<file path="config.mk">
export PLATFORM = asap7
export DESIGN_NAME = sr_cmd_driver
export DESIGN_NICKNAME = d
export VERILOG_FILES = /design/src/rtl/sr_pkg.sv /design/src/rtl/sr_cmd_fifo.sv /design/src/rtl/sr_cmd_driver.sv
export SDC_FILE = /design/constraint.sdc
export NUM_CORES = 1
export LEC_CHECK = 0
export BUFFER_PORTS_ARGS = -buffer_cell BUFx2_ASAP7_75t_R
export CAP_MARGIN = 20
export CORE_MARGIN = 1
export CORE_UTILIZATION = 55
export CORNER = TC
export CTS_CLUSTER_DIAMETER = 10
export DETAILED_ROUTE_END_ITERATION = 7
export PLACE_DENSITY = 0.86
export SYNTH_ARGS = -nofsm -noshare
export SYNTH_HDL_FRONTEND = slang
export SYNTH_SLANG_ARGS = --single-unit
</file>
<file path="constraint.sdc">
# times in ps, capacitances in fF
create_clock -name clk -period 600 [get_ports clk]
set_input_delay 120 -clock clk [delete_from_list [all_inputs] [get_ports clk]]
set_output_delay 120 -clock clk [all_outputs]
set_load 2 [all_outputs]
</file>
<file path="src/rtl/sr_pkg.sv">
// Shared excitation codes and FSM encoding for the SR flip-flop command driver.
package sr_pkg;

  localparam logic [1:0] SR_HOLD    = 2'b00;
  localparam logic [1:0] SR_RESET   = 2'b01;
  localparam logic [1:0] SR_SET     = 2'b10;
  localparam logic [1:0] SR_ILLEGAL = 2'b11;

  typedef enum logic [1:0] {
    ST_IDLE  = 2'd0,
    ST_APPLY = 2'd1,
    ST_CHECK = 2'd2,
    ST_HOLD  = 2'd3
  } state_t;

endpackage

</file>
<file path="src/rtl/sr_cmd_fifo.sv">
// Synchronous command FIFO; storage is not reset, only the pointers are.
module sr_cmd_fifo #(
  parameter int WIDTH = 5,
  parameter int DEPTH = 4
) (
  input  logic             clk,
  input  logic             rst_n,
  input  logic             push,
  input  logic [WIDTH-1:0] din,
  input  logic             pop,
  output logic [WIDTH-1:0] dout,
  output logic             full,
  output logic             empty
);

  localparam int AW = $clog2(DEPTH);

  logic [WIDTH-1:0] mem [DEPTH];
  logic [AW:0]      wr_ptr;
  logic [AW:0]      rd_ptr;
  logic             do_push;
  logic             do_pop;

  // Pointers carry one extra wrap bit so full and empty are distinguishable.
  assign empty   = (wr_ptr == rd_ptr);
  assign full    = (wr_ptr[AW] != rd_ptr[AW]) && (wr_ptr[AW-1:0] == rd_ptr[AW-1:0]);
  assign do_push = push & ~full;
  assign do_pop  = pop & ~empty;
  assign dout    = mem[rd_ptr[AW-1:0]];

  always_ff @(posedge clk or negedge rst_n) begin
    if (!rst_n) begin
      wr_ptr <= '0;
      rd_ptr <= '0;
    end else begin
      if (do_push) wr_ptr <= wr_ptr + {{AW{1'b0}}, 1'b1};
      if (do_pop)  rd_ptr <= rd_ptr + {{AW{1'b0}}, 1'b1};
    end
  end

  always_ff @(posedge clk) begin
    if (do_push) mem[wr_ptr[AW-1:0]] <= din;
  end

endmodule

</file>
<file path="src/rtl/sr_cmd_driver.sv">
// Drives SR excitation from a queued stream of target-bit commands and
// monitors the flip-flop feedback against a shadow of the commanded value.
module sr_cmd_driver
  import sr_pkg::*;
#(
  parameter int HOLD_W = 4,
  parameter int DEPTH  = 4
) (
  input  logic              clk,
  input  logic              rst_n,
  input  logic              in_valid,
  output logic              in_ready,
  input  logic              in_target,
  input  logic [HOLD_W-1:0] in_hold,
  output logic [1:0]        sr,
  input  logic              q_fb,
  output logic              shadow_q,
  output logic              busy,
  output logic              err
);

  localparam int CMD_W = 1 + HOLD_W;

  logic [CMD_W-1:0]  fifo_din;
  logic [CMD_W-1:0]  fifo_dout;
  logic              fifo_full;
  logic              fifo_empty;
  logic              push;
  logic              pop;
  logic              pop_tgt;
  logic [HOLD_W-1:0] pop_hold;

  state_t            state_q;
  state_t            state_d;
  logic [HOLD_W-1:0] cnt_q;
  logic [HOLD_W-1:0] cnt_d;
  logic              cur_tgt_q;
  logic [HOLD_W-1:0] cur_hold_q;
  logic              known_q;
  logic              shadow_r;
  logic              err_r;
  logic [1:0]        sr_q;
  logic [1:0]        sr_d;
  logic              leave;
  logic              monitor;

  function automatic logic [1:0] excite(input logic tgt, input logic known, input logic cur);
    logic [1:0] code;
    if (known && (tgt == cur)) code = SR_HOLD;
    else                       code = tgt ? SR_SET : SR_RESET;
    if (code == SR_ILLEGAL) code = SR_HOLD;
    return code;
  endfunction

  assign push               = in_valid & ~fifo_full;
  assign in_ready           = ~fifo_full;
  assign fifo_din           = {in_target, in_hold};
  assign {pop_tgt, pop_hold} = fifo_dout;

  sr_cmd_fifo #(
    .WIDTH (CMD_W),
    .DEPTH (DEPTH)
  ) u_fifo (
    .clk   (clk),
    .rst_n (rst_n),
    .push  (push),
    .din   (fifo_din),
    .pop   (pop),
    .dout  (fifo_dout),
    .full  (fifo_full),
    .empty (fifo_empty)
  );

  assign monitor = (state_q == ST_CHECK) || (state_q == ST_HOLD);

  always_comb begin
    state_d = state_q;
    cnt_d   = cnt_q;
    pop     = 1'b0;
    leave   = 1'b0;
    unique case (state_q)
      ST_IDLE: begin
        if (!fifo_empty) begin
          pop     = 1'b1;
          state_d = ST_APPLY;
        end
      end
      ST_APPLY: state_d = ST_CHECK;
      ST_CHECK: begin
        if (cur_hold_q != '0) begin
          cnt_d   = cur_hold_q;
          state_d = ST_HOLD;
        end else begin
          leave = 1'b1;
        end
      end
      ST_HOLD: begin
        cnt_d = cnt_q - 1'b1;
        if (cnt_q <= HOLD_W'(1)) leave = 1'b1;
      end
      default: state_d = ST_IDLE;
    endcase
    // Chaining straight into the next command avoids an IDLE bubble.
    if (leave) begin
      if (!fifo_empty) begin
        pop     = 1'b1;
        state_d = ST_APPLY;
      end else begin
        state_d = ST_IDLE;
      end
    end
    sr_d = pop ? excite(pop_tgt, known_q, shadow_r) : SR_HOLD;
  end

  always_ff @(posedge clk or negedge rst_n) begin
    if (!rst_n) begin
      state_q  <= ST_IDLE;
      cnt_q    <= '0;
      sr_q     <= SR_HOLD;
      shadow_r <= 1'b0;
      known_q  <= 1'b0;
      err_r    <= 1'b0;
    end else begin
      state_q <= state_d;
      cnt_q   <= cnt_d;
      sr_q    <= sr_d;
      if (state_q == ST_APPLY) begin
        shadow_r <= cur_tgt_q;
        known_q  <= 1'b1;
      end
      if (monitor && (q_fb != shadow_r)) err_r <= 1'b1;
    end
  end

  always_ff @(posedge clk) begin
    if (pop) begin
      cur_tgt_q  <= pop_tgt;
      cur_hold_q <= pop_hold;
    end
  end

  assign sr       = sr_q;
  assign shadow_q = shadow_r;
  assign err      = err_r;
  assign busy     = (state_q != ST_IDLE) | ~fifo_empty;

endmodule

</file>
<file path="asap7_excerpts/config.mk">
# From asap7/config.mk (excerpt)
# A value set with ?= is a default, which the design's own settings replace.
export DONT_USE_CELLS          = *x1p*_ASAP7* *xp*_ASAP7*
export DONT_USE_CELLS          += SDF* ICG*
export MIN_ROUTING_LAYER       ?= M2
export MIN_CLK_ROUTING_LAYER   ?= M4
export MAX_ROUTING_LAYER       ?= M7
</file>
<file path="asap7_excerpts/tech.lef">
# From asap7/lef/asap7_tech_1x_201209.lef (excerpt)
LAYER M2
  TYPE ROUTING ;
  DIRECTION HORIZONTAL ;
  WIDTH 0.018 ;
  PITCH 0.045 0.036 ;
END M2
LAYER M3
  TYPE ROUTING ;
  DIRECTION VERTICAL ;
  PITCH 0.036 ;
  WIDTH 0.018 ;
END M3
LAYER M4
  TYPE ROUTING ;
  DIRECTION HORIZONTAL ;
  PITCH 0.048 ;
  WIDTH 0.024 ;
END M4
LAYER M5
  TYPE ROUTING ;
  DIRECTION VERTICAL ;
  PITCH 0.048 ;
  WIDTH 0.024 ;
END M5
LAYER M6
  TYPE ROUTING ;
  DIRECTION HORIZONTAL ;
  PITCH 0.064 ;
  WIDTH 0.032 ;
END M6
LAYER M7
  TYPE ROUTING ;
  DIRECTION VERTICAL ;
  PITCH 0.064 ;
  WIDTH 0.032 ;
  TYPE ROUTING ;
  DIRECTION VERTICAL ;
END M7
# From asap7/lef/asap7sc7p5t_28_R_1x_220121a.lef (excerpt)
SITE asap7sc7p5t
  CLASS CORE ;
  SIZE 0.054 BY 0.270 ;
END asap7sc7p5t
</file>
<file path="asap7_excerpts/setRC.tcl">
# From asap7/setRC.tcl (excerpt)
# kohm/um and fF/um, for estimates until the routed wires are extracted.
set_layer_rc -layer M2 -resistance 4.62311E-02 -capacitance 1.84542E-01
set_layer_rc -layer M3 -resistance 3.63251E-02 -capacitance 1.53955E-01
set_layer_rc -layer M4 -resistance 2.03083E-02 -capacitance 1.89434E-01
set_layer_rc -layer M5 -resistance 1.93005E-02 -capacitance 1.71593E-01
set_layer_rc -layer M6 -resistance 1.18619E-02 -capacitance 1.76146E-01
set_layer_rc -layer M7 -resistance 1.25311E-02 -capacitance 1.47030E-01
set_wire_rc -signal -resistance 3.23151E-02 -capacitance 1.73323E-01
set_wire_rc -clock -resistance 5.13971E-02 -capacitance 1.44549E-01
</file>
<file path="asap7_excerpts/cells.lib">
/* Parts of the Liberty data used for synthesis and timing (excerpt, values as in the source).
   Cells: for some kinds of gate, the type with the most total area after synthesis of run 1. It
   also covers part of the worst setup path after synthesis of run 1. Delay tables are given for
   some arcs of that path, cut to the rows and columns near its slews and loads. Where several
   tables fit an arc's edges, the slowest sets its delay; tables that set no delay on this path are
   left out. Further tables are examples, with their first few index points only. Units and nominal
   conditions, the same in each file, are given once. Everything else is left out. */
/* asap7/lib/NLDM/asap7sc7p5t_INVBUF_RVT_TT_nldm_220122.lib.gz */
library (asap7sc7p5t_INVBUF_RVT_TT_nldm_211120) {
  delay_model : table_lookup;
  capacitive_load_unit (1,ff);
  leakage_power_unit : "1pW";
  time_unit : "1ps";
  voltage_unit : "1V";
  nom_temperature : 25;
  nom_voltage : 0.7;
  operating_conditions (PVT_0P7V_25C) {
    process : 1;
    temperature : 25;
    voltage : 0.7;
  }
  cell (INVx1_ASAP7_75t_R) {
    area : 0.04374;
    leakage_power () {
      value : 51.1588;
    }
    pin (Y) {
      direction : output;
      function : "!A";
      max_capacitance : 46.08;
    }
    pin (A) {
      direction : input;
      capacitance : 0.619928;
    }
  }
}
/* asap7/lib/NLDM/asap7sc7p5t_OA_RVT_TT_nldm_211120.lib.gz */
library (asap7sc7p5t_OA_RVT_TT_nldm_211120) {
  power_lut_template (power_template_7x7_x1) {
    variable_1 : input_transition_time;
    variable_2 : total_output_net_capacitance;
  }
  cell (OA21x2_ASAP7_75t_R) {
    area : 0.10206;
    leakage_power () {
      value : 177.822;
    }
    pin (Y) {
      direction : output;
      function : "(A1 * B) + (A2 * B)";
      max_capacitance : 92.16;
      internal_power () {
        related_pin : "B";
        when : "(!A1 * A2)";
        rise_power (power_template_7x7_x1) {
          index_1 ("5, 10");
          index_2 ("1.44, 2.88");
          values ( \
            "0.171632, 0.179926", \
            "0.167973, 0.176017" \
          );
        }
      }
    }
    pin (A1) {
      direction : input;
      capacitance : 0.554684;
    }
    pin (A2) {
      direction : input;
      capacitance : 0.584891;
    }
    pin (B) {
      direction : input;
      capacitance : 0.572654;
    }
  }
}
/* asap7/lib/NLDM/asap7sc7p5t_SEQ_RVT_TT_nldm_220123.lib */
library (asap7sc7p5t_SEQ_RVT_TT_nldm_220123) {
  lu_table_template (delay_template_7x7) {
    variable_1 : input_net_transition;
    variable_2 : total_output_net_capacitance;
  }
  power_lut_template (passive_power_template_7x1) {
    variable_1 : input_transition_time;
  }
  cell (DFFASRHQNx1_ASAP7_75t_R) {
    area : 0.37908;
    pin (QN) {
      direction : output;
      function : "IQN";
      max_capacitance : 46.08;
      timing () {
        related_pin : "CLK";
        timing_sense : non_unate;
        timing_type : rising_edge;
        cell_fall (delay_template_7x7) {
          index_1 ("5, 10");
          index_2 ("2.88, 5.76");
          values ( \
            "67.2161, 80.6453", \
            "68.9454, 82.3745" \
          );
        }
      }
    }
    pin (CLK) {
      direction : input;
      capacitance : 0.462899;
    }
    pin (D) {
      direction : input;
      capacitance : 0.561679;
    }
    pin (RESETN) {
      direction : input;
      capacitance : 0.73979;
    }
    pin (SETN) {
      direction : input;
      capacitance : 1.07945;
    }
    ff (IQN,IQNN) {
      clear : "!SETN";
      clocked_on : "CLK";
      next_state : "!D";
      preset : "!RESETN";
    }
  }
  cell (DFFHQNx1_ASAP7_75t_R) {
    area : 0.2916;
    leakage_power () {
      value : 229.737;
    }
    pin (QN) {
      direction : output;
      function : "IQN";
      max_capacitance : 46.08;
    }
    pin (CLK) {
      direction : input;
      capacitance : 0.474736;
      internal_power () {
        when : "(!D * !QN)";
        fall_power (passive_power_template_7x1) {
          index_1 ("5, 10");
          values ( \
            "0.573837, 0.570405" \
          );
        }
      }
    }
    pin (D) {
      direction : input;
      capacitance : 0.558822;
    }
    ff (IQN,IQNN) {
      clocked_on : "CLK";
      next_state : "!D";
    }
  }
}
/* asap7/lib/NLDM/asap7sc7p5t_SIMPLE_RVT_TT_nldm_211120.lib.gz */
library (asap7sc7p5t_SIMPLE_RVT_TT_nldm_211120) {
  lu_table_template (delay_template_7x7_x1) {
    variable_1 : input_net_transition;
    variable_2 : total_output_net_capacitance;
  }
  cell (NAND3x1_ASAP7_75t_R) {
    area : 0.16038;
    pin (Y) {
      direction : output;
      function : "(!A) + (!B) + (!C)";
      max_capacitance : 46.08;
      timing () {
        related_pin : "C";
        timing_sense : negative_unate;
        timing_type : combinational;
        cell_rise (delay_template_7x7_x1) {
          index_1 ("20, 40");
          index_2 ("2.88, 5.76");
          values ( \
            "28.6298, 40.2917", \
            "36.1532, 47.869" \
          );
        }
      }
    }
    pin (A) {
      direction : input;
      capacitance : 1.29358;
    }
    pin (B) {
      direction : input;
      capacitance : 1.26033;
    }
    pin (C) {
      direction : input;
      capacitance : 1.208;
    }
  }
  cell (OR3x1_ASAP7_75t_R) {
    area : 0.08748;
    pin (Y) {
      direction : output;
      function : "(A) + (B) + (C)";
      max_capacitance : 46.08;
      timing () {
        related_pin : "C";
        timing_sense : positive_unate;
        timing_type : combinational;
        cell_rise (delay_template_7x7_x1) {
          index_1 ("40, 80, 160");
          index_2 ("0.72, 1.44, 2.88");
          values ( \
            "23.645, 26.787, 32.7036", \
            "29.68, 32.863, 38.6719", \
            "37.4762, 40.8174, 46.7366" \
          );
        }
      }
    }
    pin (A) {
      direction : input;
      capacitance : 0.591509;
    }
    pin (B) {
      direction : input;
      capacitance : 0.553062;
    }
    pin (C) {
      direction : input;
      capacitance : 0.553348;
    }
  }
  cell (XNOR2x1_ASAP7_75t_R) {
    area : 0.17496;
    pin (Y) {
      direction : output;
      function : "(A * B) + (!A * !B)";
      max_capacitance : 46.08;
      timing () {
        related_pin : "B";
        timing_sense : positive_unate;
        timing_type : combinational;
        when : "A";
        cell_fall (delay_template_7x7_x1) {
          index_1 ("40, 80");
          index_2 ("1.44, 2.88, 5.76");
          values ( \
            "30.9651, 35.5032, 43.9435", \
            "39.0664, 43.6352, 52.0927" \
          );
        }
      }
    }
    pin (A) {
      direction : input;
      capacitance : 1.51956;
    }
    pin (B) {
      direction : input;
      capacitance : 1.51635;
    }
  }
}
</file>
---- Use of the excerpt's cells after synthesis of run 1 ----
cells by type
  cell                           number  area (sq um)
  DFFHQNx1                       25      7.290
  DFFASRHQNx1                    17      6.444
  OA21x2                         27      2.756
  INVx1                          35      1.531
  OR3x1                          7       0.612
  XNOR2x1                        3       0.525
  NAND3x1                        2       0.321
  types not in the excerpt (26)  103     12.101
  total                          219     31.580

---- Worst setup path after synthesis of run 1, arc by arc ----
Ideal clock, no wire load.
start of the path
  kind .................................... flip-flop to output port
  clock arrival at the launching flip-flop .. 0.0 ps
arc by arc
  cell         timing arc  edges         input transition (ps)  load capacitance (fF)  cell delay (ps)  output arrival (ps)
  DFFASRHQNx1  CLK -> QN   rise -> fall  0.0                    5.24                   76.5             76.5
  XNOR2x1      B -> Y      fall -> fall  53.1                   4.26                   42.2             118.7
  NAND3x1      C -> Y      fall -> rise  38.4                   2.91                   35.7             154.4
  OR3x1        C -> Y      rise -> rise  42.3                   2.00                   29.4             183.8
end of the path
  data arrival time ....................... 183.8 ps
  data required time ...................... 480.0 ps
  setup slack ............................. 296.2 ps

==> key figures, run 1 <==
Run status
  • Status: complete, no violations

Clock network
  • Worst-Skew Late Latency: 55 ps
  • H-tree levels: 2
  • CTS tree: built
  • Root Buffer: BUFx2
  • Clock Sinks: 42
  • Post-CTS Setup Bufs: 0
  • Post_cts resized: 0
  • Num CTS Buffers: 5
  • Worst-path clk slew: 37 ps
  • Hold buffer count at CTS: 0
  • Max Root-Sink Buffers: 2

Finish
  • Antenna diodes: 0
  • Area grow syn2layout: 9.65%
  • Multi-input gate area: 15.1 um2
  • Fraction of layout cells with a size suffix above 1: 0.336
  • Nets@finish: 255
  • Fin cells: 301
  • Filler cells: 265
  • Storage cell area: 13.7 um2

Synth
  • Post-Synthesis Cell Area: 31.6 um2
  • Synth warn: 1
  • #FFs+latches synth: 42
  • Syn avg cell area: 0.144 um2
  • Sequential-to-total area share from yosys stat: 0.435
  • Yosys cell types: 33
  • Syn Inst Count: 219

Die
  • Core area: 54.7 um2
  • Die area: 91.7 um2
  • I/O pin count: 15
  • Die width: 9.58 um
  • Die Span Y: 9.58 um
  • Initial core utilization: 0.577
  • Row cnt: 27

Timing
  • Final number of setup-violating endpoints: 0
  • Slew @ Worst Pin: 173 ps
  • FMAX: 2200 MHz
  • RSZ-0062 raised after global routing: no
  • Final Skew: 6.76 ps
  • Hold Fails Final Rpt: 0
  • Tcrit/Tclk final: 0.759
  • Setup WS post-layout: 145 ps
  • Final slew viol count: 0
  • Min Tclk post-route: 455 ps
  • Max-slew headroom: 0.459
  • Setup TNS: 0 ps

Global route
  • Grt total ovfl: 0
  • Total global-route track usage: 0.0692
  • Vias in the first global route: 1818
  • First-pass GRT wire length: 803 um
  • Largest net degree at the start of global routing: 25

Power
  • Net Switching: 0.000177 W
  • Switching share of total power: 0.380
  • PwrDens: 13500 nW/um2
  • Sequential share of power: 0.414
  • Clock share of power: 0.107
  • Int Pwr: 0.000289 W
  • LEAKAGE: 24.5 nW
  • Max VDD drop: 2.81 mV
  • Comb power frac: 0.479

Worst hold path
  • Hold path start: cnt_q[3]
  • Hold path endpoint: cnt_q[3]
  • Hold WC Path Type: register to register
  • Worst hold path depth: 1

Drt
  • DRC: 0
  • WL per Instance: 1.60 um
  • Antenna Violating Nets Remaining: 0
  • Via Count: 1991
  • DRT iter0 DRCs: 75
  • Total Wirelength: 482 um
  • Vias per cell: 6.61
  • Initial DRT Pass Iterations: 4

Worst setup path
  • CP arrival: 335 ps
  • Peak fanout along the critical path: 17
  • Worst setup EP type: output pin
  • Critical path's top delay family: flip-flops
  • Worst path buffer plus inverter count: 1
  • R2r worst-path depth: 4
  • RR Startpoint: u_fifo.wr_ptr[1]
  • Crit path kind: register to output pin
  • CP startpoint kind: register
  • Critical Path Max Stage Delay: 132 ps
  • Crit path cell chain: XNOR2x1 -> NAND3x1 -> OR3x1 -> BUFx2
  • Worst EP required: 480 ps
  • R2R Path End: u_fifo.mem[3][1]
  • Worst R2R Setup Slack: 249 ps
  • CP max stage cell: DFFASRHQNx1

Job
  • Max cap viols: 0

Place
  • DP Wirelength: 364 um
  • Placed Cells: 293
  • Gpl congestion: 0.554
  • Port Buffers: 14
  • Setup WS pre-CTS: 210 ps
-- how the worst max path moves through the flow --
| stage | startpoint | to | depth (start not counted) |
|---|---|---|---|
| floorplan | u_fifo.rd_ptr[0] | busy | 3 |
| global placement | u_fifo.wr_ptr[0] | busy | 4 |
| detailed placement | u_fifo.wr_ptr[0] | busy | 4 |
| CTS | u_fifo.wr_ptr[0] | busy | 4 |
| global route | u_fifo.wr_ptr[0] | busy | 4 |
| finish | u_fifo.wr_ptr[0] | busy | 4 |
-- power by group through the flow --
stage	clock, W	combinational, W	sequential, W
6_report	0.0000498	0.000224	0.000193
4_1_cts	0.0000506	0.000224	0.000193
2_1_floorplan	0	0.000233	0.000176
3_5_place_dp	0	0.000223	0.000197
3_3_place_gp	0	0.000220	0.000195
5_1_grt	0.0000527	0.000234	0.000196
-- Yosys cell counts --
| cell type | count | area share |
|---|---|---|
| AND5x1 | 1 | 0.0037 |
| OA31x2 | 1 | 0.0069 |
| NOR2x1 | 4 | 0.011 |
| NAND3x1 | 2 | 0.010 |
| OA21x2 | 27 | 0.087 |
| AOI21x1 | 1 | 0.0037 |
| XOR2x2 | 2 | 0.010 |
| BUFx2 | 3 | 0.0069 |
| DFFHQNx1 | 25 | 0.23 |
| NOR2x2 | 1 | 0.0046 |
| AND4x2 | 1 | 0.0037 |
| BUFx6f | 4 | 0.018 |
| DFFASRHQNx1 | 17 | 0.20 |
| OAI21x1 | 3 | 0.011 |
| AOI22x1 | 2 | 0.0092 |
| INVx1 | 35 | 0.048 |
| AND3x1 | 3 | 0.0083 |
| AO32x1 | 2 | 0.0074 |
| OR4x1 | 15 | 0.048 |
| XNOR2x2 | 6 | 0.030 |
| OA211x2 | 12 | 0.044 |
| XNOR2x1 | 3 | 0.017 |
| AND2x2 | 1 | 0.0028 |
| BUFx3 | 3 | 0.0083 |
| NOR3x2 | 3 | 0.028 |
| NAND2x1 | 17 | 0.047 |
| TIEHIx1 | 1 | 0.0014 |
| BUFx4f | 1 | 0.0037 |
| AOI211x1 | 1 | 0.0055 |
| AO31x2 | 2 | 0.015 |
| OA22x2 | 4 | 0.018 |
| AO21x1 | 9 | 0.025 |
| OR3x1 | 7 | 0.019 |
-- layer usage --
layer	GRT usage	routed length [um]	vias up
M1	-	-	779
M2	0.159	178	1091
M3	0.139	244	113
M4	0.0260	54	8
M5	0.0129	5	0
M6	0	0	0
M7	0	0	-
-- logic make-up (layout without fill, tap and decap cells) --
kind of cell / after synthesis / after routing / synth area share
xor gates and xnor gates: 11 / 11 / 0.0572
AOI/OAI and AO/OA: 64 / 64 / 0.234
and+or+nand+nor: 55 / 55 / 0.187
DFF: 42 / 42 / 0.435
other: 1 / 17 / 0.00139
buffers and inverters: 46 / 58 / 0.0859
-- layout make-up --
class                   instances  area share
clock buffers                   8      0.0244
inverters                      35      0.0442
multi-input cells             130       0.436
flip-flops and latches         42       0.397
well taps                      54      0.0455
tie cells                      17      0.0215
repair buffers                 15      0.0320
-- placed cells by master (no fill, tap or decap), types with 6 or more instances in the layout --
cell / count
AO21x1: 9
BUFx2: 20
DFFASRHQNx1: 17
DFFHQNx1: 25
INVx1: 35
NAND2x1: 17
OA211x2: 12
OA21x2: 27
OR3x1: 7
OR4x1: 15
TIEHIx1: 17
XNOR2x2: 6
-- metrics by stage --
| stage | util | power, W | area (um2) | hold WS, ps |
|---|---|---|---|---|
| floorplan | - | 0.000408 | 32.3 | 60.6 |
| global placement | 0.617 | 0.000416 | 33.8 | 63.6 |
| detailed placement | 0.617 | 0.000420 | 33.8 | 64.2 |
| CTS | 0.633 | 0.000467 | 34.6 | 63.5 |
| global route | 0.633 | 0.000483 | 34.6 | 62.8 |
| finish | 0.633 | 0.000467 | 34.6 | 63.1 |
-- sequential cells by signal, summed over array words and instances, names as in the netlist --
| signal | count |
|---|---|
| cnt_q | 4 |
| cur_hold_q | 4 |
| cur_tgt_q | 1 |
| err | 1 |
| known_q | 1 |
| shadow_q | 1 |
| sr | 2 |
| state_q | 2 |
| u_fifo.mem | 20 |
| u_fifo.rd_ptr | 3 |
| u_fifo.wr_ptr | 3 |
-- worst register-to-register path, stage delays in order, from the launching register on --
cell         delay (ps)
DFFASRHQNx1         131
XNOR2x1              62
AO31x2               69
NOR3x2               50
OA21x2               38
Note: power is estimated with default switching activity, not from simulation.
==> run 2: changes to the inputs <==
==> constraint.sdc (replaced) <==
# times in ps, capacitances in fF
create_clock -name clk -period 420 [get_ports clk]
set_input_delay 84 -clock clk [delete_from_list [all_inputs] [get_ports clk]]
set_output_delay 84 -clock clk [all_outputs]
set_load 2 [all_outputs]
==> run 2 against run 1 <==
Worst hold slack worse by 33 ps; sequential share of layout area down 0.18 points; power up 44%; critical path depth unchanged; clock skew up 0.092 ps; global-route usage about the same; first-iteration DRC count down 32%; combinational power up 53%; flip-flop and latch count unchanged; highest routed layer unchanged.
==> key figures, run 2 (synthesized netlist as in run 1, its figures left out) <==
Run status
  • Status: complete, no violations

Finish
  • Fraction of layout cells with a size suffix above 1: 0.341
  • Max FFs per register: 20
  • Antenna diodes: 0
  • Nets@finish: 257
  • Commonest cells after routing, fill and taps aside: 35 x INVx1, 27 x OA21x2, 25 x DFFHQNx1
  • Area grow syn2layout: 10.2%
  • Most common cell after layout, fill and taps aside: INVx1

Timing
  • Hold_ws: 29.8 ps
  • Slew @ Worst Pin: 102 ps
  • Max-slew headroom: 0.680
  • Final slew viol count: 0
  • Final number of setup-violating endpoints: 0
  • RSZ-0062 raised after global routing: no
  • FMAX: 2780 MHz
  • Min Tclk post-route: 360 ps
  • Tcrit/Tclk final: 0.856
  • Hold Fails Final Rpt: 0
  • Setup TNS: 0 ps
  • Final Skew: 6.85 ps

Die
  • Die Span Y: 9.58 um
  • Die width: 9.58 um
  • Initial core utilization: 0.577
  • I/O pin count: 15
  • Row cnt: 27
  • Core area: 54.7 um2
  • Die area: 91.7 um2

Worst setup path
  • CP arrival: 276 ps
  • RR Startpoint: u_fifo.rd_ptr[0]
  • Critical path's top delay family: flip-flops
  • Crit path kind: register to output pin
  • R2R Path End: u_fifo.mem[3][1]
  • Worst setup EP type: output pin
  • CP max stage cell: DFFASRHQNx1
  • Critical Path Sink: busy
  • Critical path launch point: u_fifo.rd_ptr[0]
  • Peak fanout along the critical path: 8
  • Stages on the worst setup path: 4
  • Worst path buffer plus inverter count: 1
  • Crit path cell chain: XNOR2x1 -> NAND3x1 -> OR3x1 -> BUFx2
  • CP startpoint kind: register
  • Critical Path Max Stage Delay: 92 ps
  • Worst R2R Setup Slack: 132 ps
  • Worst EP required: 336 ps
  • R2r worst-path depth: 4

Place
  • DP Wirelength: 369 um
  • Gpl congestion: 0.545
  • Port Buffers: 14

Drt
  • Via Count: 1994
  • Antenna Violating Nets Remaining: 0
  • DRC: 0
  • Routed length on M2: 192 um
  • DRT iter0 DRCs: 51
  • WL M4: 40 um
  • WL per Instance: 1.61 um
  • DR WL M3: 249 um
  • Initial DRT Pass Iterations: 4
  • Total Wirelength: 489 um
  • Vias per cell: 6.58

Worst hold path
  • Hold WC Path Type: primary input to async pin

Power
  • LEAKAGE: 24.6 nW
  • Max VDD drop: 3.73 mV
  • PwrDens: 19300 nW/um2

Global route
  • Total global-route track usage: 0.0692
  • Vias in the first global route: 1762
  • First-pass GRT wire length: 792 um
  • Largest net degree at the start of global routing: 24
  • Grt total ovfl: 0

Clock network
  • Clock Sinks: 42
  • Root Buffer: BUFx2
  • H-tree levels: 2
  • Worst-path clk slew: 40 ps
  • Num CTS Buffers: 5
  • CTS tree: built
  • Post-CTS Setup Bufs: 0
  • Hold buffer count at CTS: 0
  • Max Root-Sink Buffers: 2
  • Post_cts resized: 0
  • Worst-Skew Late Latency: 55 ps

Job
  • Max cap viols: 0
-- run 2: cell types whose count changed in the layout (fill, tap and decap cells not counted) --
cell | previous run | this run
BUFx10 | 2 | 0
BUFx2 | 20 | 19
BUFx3 | 1 | 3
BUFx4f | 0 | 1
BUFx8 | 0 | 2
-- run 2: worst min-delay path by stage --
| stage | startpoint | to | slack [ps] | cells after the start |
|---|---|---|---|---|
| 2_1_floorplan | cnt_q[3] | cnt_q[3] | 61 | 1 |
| 3_3_place_gp | cnt_q[3] | cnt_q[3] | 64 | 1 |
| 3_5_place_dp | cnt_q[3] | cnt_q[3] | 65 | 1 |
| 4_1_cts | rst_n | err | 30 | 1 |
| 5_1_grt | rst_n | cnt_q[3] | 29 | 1 |
| 6_report | rst_n | err | 30 | 1 |
-- run 2: layout make-up --
type                            count  area (um2)
Clock buffer                        8       0.831
Tie cell                           17       0.744
Sequential cell                    42        13.7
Inverter                           35        1.53
Tap cell                           54        1.57
Timing Repair Buffer               17        1.28
Multi-Input combinational cell    130        15.1
Fill cell                         286        19.9
-- run 2: stage by stage --
stage / setup WS (ps) / utilization / instance area [um2] / power, W / std cells
after floorplan: 152 / - / 32.3 / 0.000583 / 235
after global placement: 131 / 0.621 / 34.0 / 0.000598 / 295
after detailed placement: 126 / 0.621 / 34.0 / 0.000604 / 295
after CTS: 59.9 / 0.636 / 34.8 / 0.000670 / 303
after global routing: 49.2 / 0.636 / 34.8 / 0.000691 / 303
final: 60.4 / 0.636 / 34.8 / 0.000670 / 303
-- run 2: worst register-to-register path: cells and delay by family (launching register included) --
kind	cells	stage delay, ps
AO/OA/AOI/OAI	2	98
XOR/XNOR	1	40
flip-flops	1	92
AND/OR/NAND/NOR	1	57
-- run 2: routing by layer --
metal  global-route usage  share of wire
M3                  0.137           0.51
M4                 0.0237          0.082
M2                  0.161           0.39
M5                 0.0152          0.014
M7                      0              0
M6                      0              0
-- run 2: power by group --
group	internal [W]	total, W	switching [W]	leakage, nW
sequential	0.000211	0.000257	0.0000465	8.78
combinational	0.000170	0.000343	0.000173	14.9
clock	0.0000323	0.0000698	0.0000374	0.955
==> run 3: changes to the inputs <==
--- a/config.mk
+++ b/config.mk
@@ -6,7 +6,6 @@
 export NUM_CORES = 1
 export LEC_CHECK = 0
 export BUFFER_PORTS_ARGS = -buffer_cell BUFx2_ASAP7_75t_R
-export CAP_MARGIN = 20
 export CORE_MARGIN = 1
 export CORE_UTILIZATION = 55
 export CORNER = TC
@@ -15,4 +14,6 @@
 export PLACE_DENSITY = 0.86
 export SYNTH_ARGS = -nofsm -noshare
 export SYNTH_HDL_FRONTEND = slang
+export SYNTH_HIERARCHICAL = 1
+export SYNTH_MINIMUM_KEEP_SIZE = 0
 export SYNTH_SLANG_ARGS = --single-unit
==> run 3 against run 2 <==
Clock power is 22% lower; power rose by 1.4%; sequential share of layout area down 0.60 points; register-to-register slack lost 99 ps; critical endpoint is now u_fifo/rd_ptr[2].
==> key figures, run 3 <==
Place
  • Gpl congestion: 0.522
  • DP Wirelength: 372 um
  • Setup WS pre-CTS: 37.3 ps
  • Port Buffers: 14

Finish
  • Area grow syn2layout: 9.29%
  • Fraction of layout cells with a size suffix above 1: 0.299
  • Storage cell area: 13.7 um2
  • Multi-input gate area: 15.5 um2
  • Filler cells: 295
  • Utilization of the core after routing: 0.614
  • Nets@finish: 279
  • Commonest cells after routing, fill and taps aside: 38 x INVx1, 25 x DFFHQNx1, 21 x AO21x1, 21 x BUFx2, 20 x NAND2x1
  • Antenna diodes: 0
  • Max FFs per register: 20
  • Most common cell after layout, fill and taps aside: INVx1

Timing
  • Hold_ws: 31.0 ps
  • Final number of setup-violating endpoints: 0
  • Setup WS post-layout: 33.3 ps
  • Final slew viol count: 0
  • Final Skew: 4.68 ps
  • Hold Fails Final Rpt: 0
  • Tcrit/Tclk final: 0.921
  • RSZ-0062 raised after global routing: no
  • Setup TNS: 0 ps
  • Max-slew headroom: 0.645
  • Min Tclk post-route: 387 ps
  • FMAX: 2590 MHz
  • Slew @ Worst Pin: 114 ps

Synth
  • Post-Synthesis Cell Area: 32.3 um2
  • Yosys top cell area share: 0.226
  • Count leader, synth: INVx1
  • Ranking of synthesized cells by area: DFFHQNx1 23%, DFFASRHQNx1 20%, OA21x2 6.0%
  • Post-synthesis xor/xnor area fraction: 0.0456
  • Main combinational cell family by area after synthesis: simple AND/OR/NAND/NOR gates
  • Synth async-reset ratio: 0.405
  • Post-synthesis simple-gate area fraction: 0.224
  • Complex-gate fraction of the synthesized area: 0.210
  • Yosys cell types: 37
  • Adder-cell share of the synthesized area: 0
  • Most used flip-flop cell after synthesis: DFFHQNx1
  • Sequential-to-total area share from yosys stat: 0.425
  • #FFs+latches synth: 42
  • Synth area leader: DFFHQNx1
  • Synth warn: 33
  • Syn avg cell area: 0.132 um2
  • Top cells by count, synth: 38 x INVx1, 25 x DFFHQNx1, 21 x AO21x1
  • Syn Inst Count: 244

Global route
  • Total global-route track usage: 0.0708
  • Vias in the first global route: 1982
  • Grt total ovfl: 0
  • First-pass GRT wire length: 841 um
  • Largest net degree at the start of global routing: 24

Worst setup path
  • CP startpoint kind: register
  • R2R Path End: u_fifo/rd_ptr[2]
  • Worst EP required: 458 ps
  • RR Startpoint: u_fifo/wr_ptr[1]
  • Peak fanout along the critical path: 8
  • Critical Path Sink: u_fifo/rd_ptr[2]
  • Worst setup EP type: register
  • Critical path launch point: u_fifo/wr_ptr[1]
  • Worst R2R Setup Slack: 33 ps
  • Crit path kind: register to register
  • R2r worst-path depth: 9
  • CP arrival: 425 ps

Die
  • Die Span Y: 9.67 um
  • Core area: 57.6 um2
  • Die area: 93.4 um2
  • Row cnt: 28
  • Initial core utilization: 0.562
  • Die width: 9.67 um
  • I/O pin count: 15

Clock network
  • Hold buffer count at CTS: 0
  • Worst-Skew Late Latency: 53 ps
  • H-tree levels: 2
  • Worst-path clk slew: 37 ps
  • Post_cts resized: 0
  • Root Buffer: BUFx2
  • Clock Sinks: 42
  • CTS tree: built
  • Post-CTS Setup Bufs: 0
  • Max Root-Sink Buffers: 2
  • Num CTS Buffers: 5

Drt
  • Via Count: 2042
  • Antenna Violating Nets Remaining: 0
  • WL M4: 36 um
  • DR WL M3: 249 um
  • Total Wirelength: 483 um
  • Initial DRT Pass Iterations: 3
  • WL per Instance: 1.48 um
  • Routed length on M2: 188 um
  • Vias per cell: 6.24
  • DRC: 0
  • DRT iter0 DRCs: 37

Job
  • Max cap viols: 0

Worst hold path
  • Hold WC Path Type: primary input to async pin

Power
  • PwrDens: 19200 nW/um2
  • Max VDD drop: 3.51 mV
  • LEAKAGE: 25.4 nW

Run status
  • Status: complete, no violations
==> run 3: cell type report <==
type	count	share of cell area
tie cells	17	0.0210
clock inverters	1	0.00206
flip-flops and latches	42	0.389
multi-input cells	147	0.439
clock buffers	7	0.0144
repair buffers	17	0.0363
inverters	40	0.0524
well taps	56	0.0462
==> run 3: worst min-delay path by stage <==
stage,from,endpoint,slack [ps],cells past startpoint
5_1_grt,rst_n,u_fifo/rd_ptr[1],27,1
2_1_floorplan,known_q,known_q,55,1
6_report,rst_n,u_fifo/rd_ptr[1],31,1
3_5_place_dp,known_q,known_q,58,1
4_1_cts,rst_n,u_fifo/rd_ptr[1],30,1
3_3_place_gp,known_q,known_q,57,1
==> run 3: critical path: stages (launching register included) <==
cell and delay (ps):
DFFASRHQNx1 94, XNOR2x1 43, AND3x1 36, INVx1 25, AND5x2 56, NOR2x2 26
INVx5 12, INVx1 12, OR3x1 30, XOR2x2 34
==> run 3: metrics by stage <==
| step | area (um2) | std cells | total power [W] |
|---|---|---|---|
| after floorplan | 33.0 | 259 | 0.000608 |
| after global placement | 34.7 | 319 | 0.000624 |
| after detailed placement | 34.7 | 319 | 0.000630 |
| after CTS | 35.3 | 327 | 0.000681 |
| after global routing | 35.3 | 327 | 0.000707 |
| final | 35.3 | 327 | 0.000679 |
==> run 3: report_power, final <==
group | internal, W | switching, W | total (W)
Clock | 0.0000178 | 0.0000369 | 0.0000547
Combinational | 0.000183 | 0.000174 | 0.000357
Sequential | 0.000211 | 0.0000567 | 0.000268
==> run 3: layer usage <==
layer | vias to the layer above | GRT usage | share of wire
M2 | 1108 | 0.156 | 0.39
M3 | 77 | 0.144 | 0.52
M6 | 0 | 0 | 0
M5 | 0 | 0.0189 | 0.017
M7 | - | 0 | 0
M4 | 13 | 0.0254 | 0.075
M1 | 844 | - | -
==> run 3: cells by family (layout without fill, tap and decap cells) <==
group	Yosys count	after routing
xor+xnor	9	9
simple gates	73	73
compound gates	65	65
flops	42	42
other cells	2	17
buf+inv	53	65
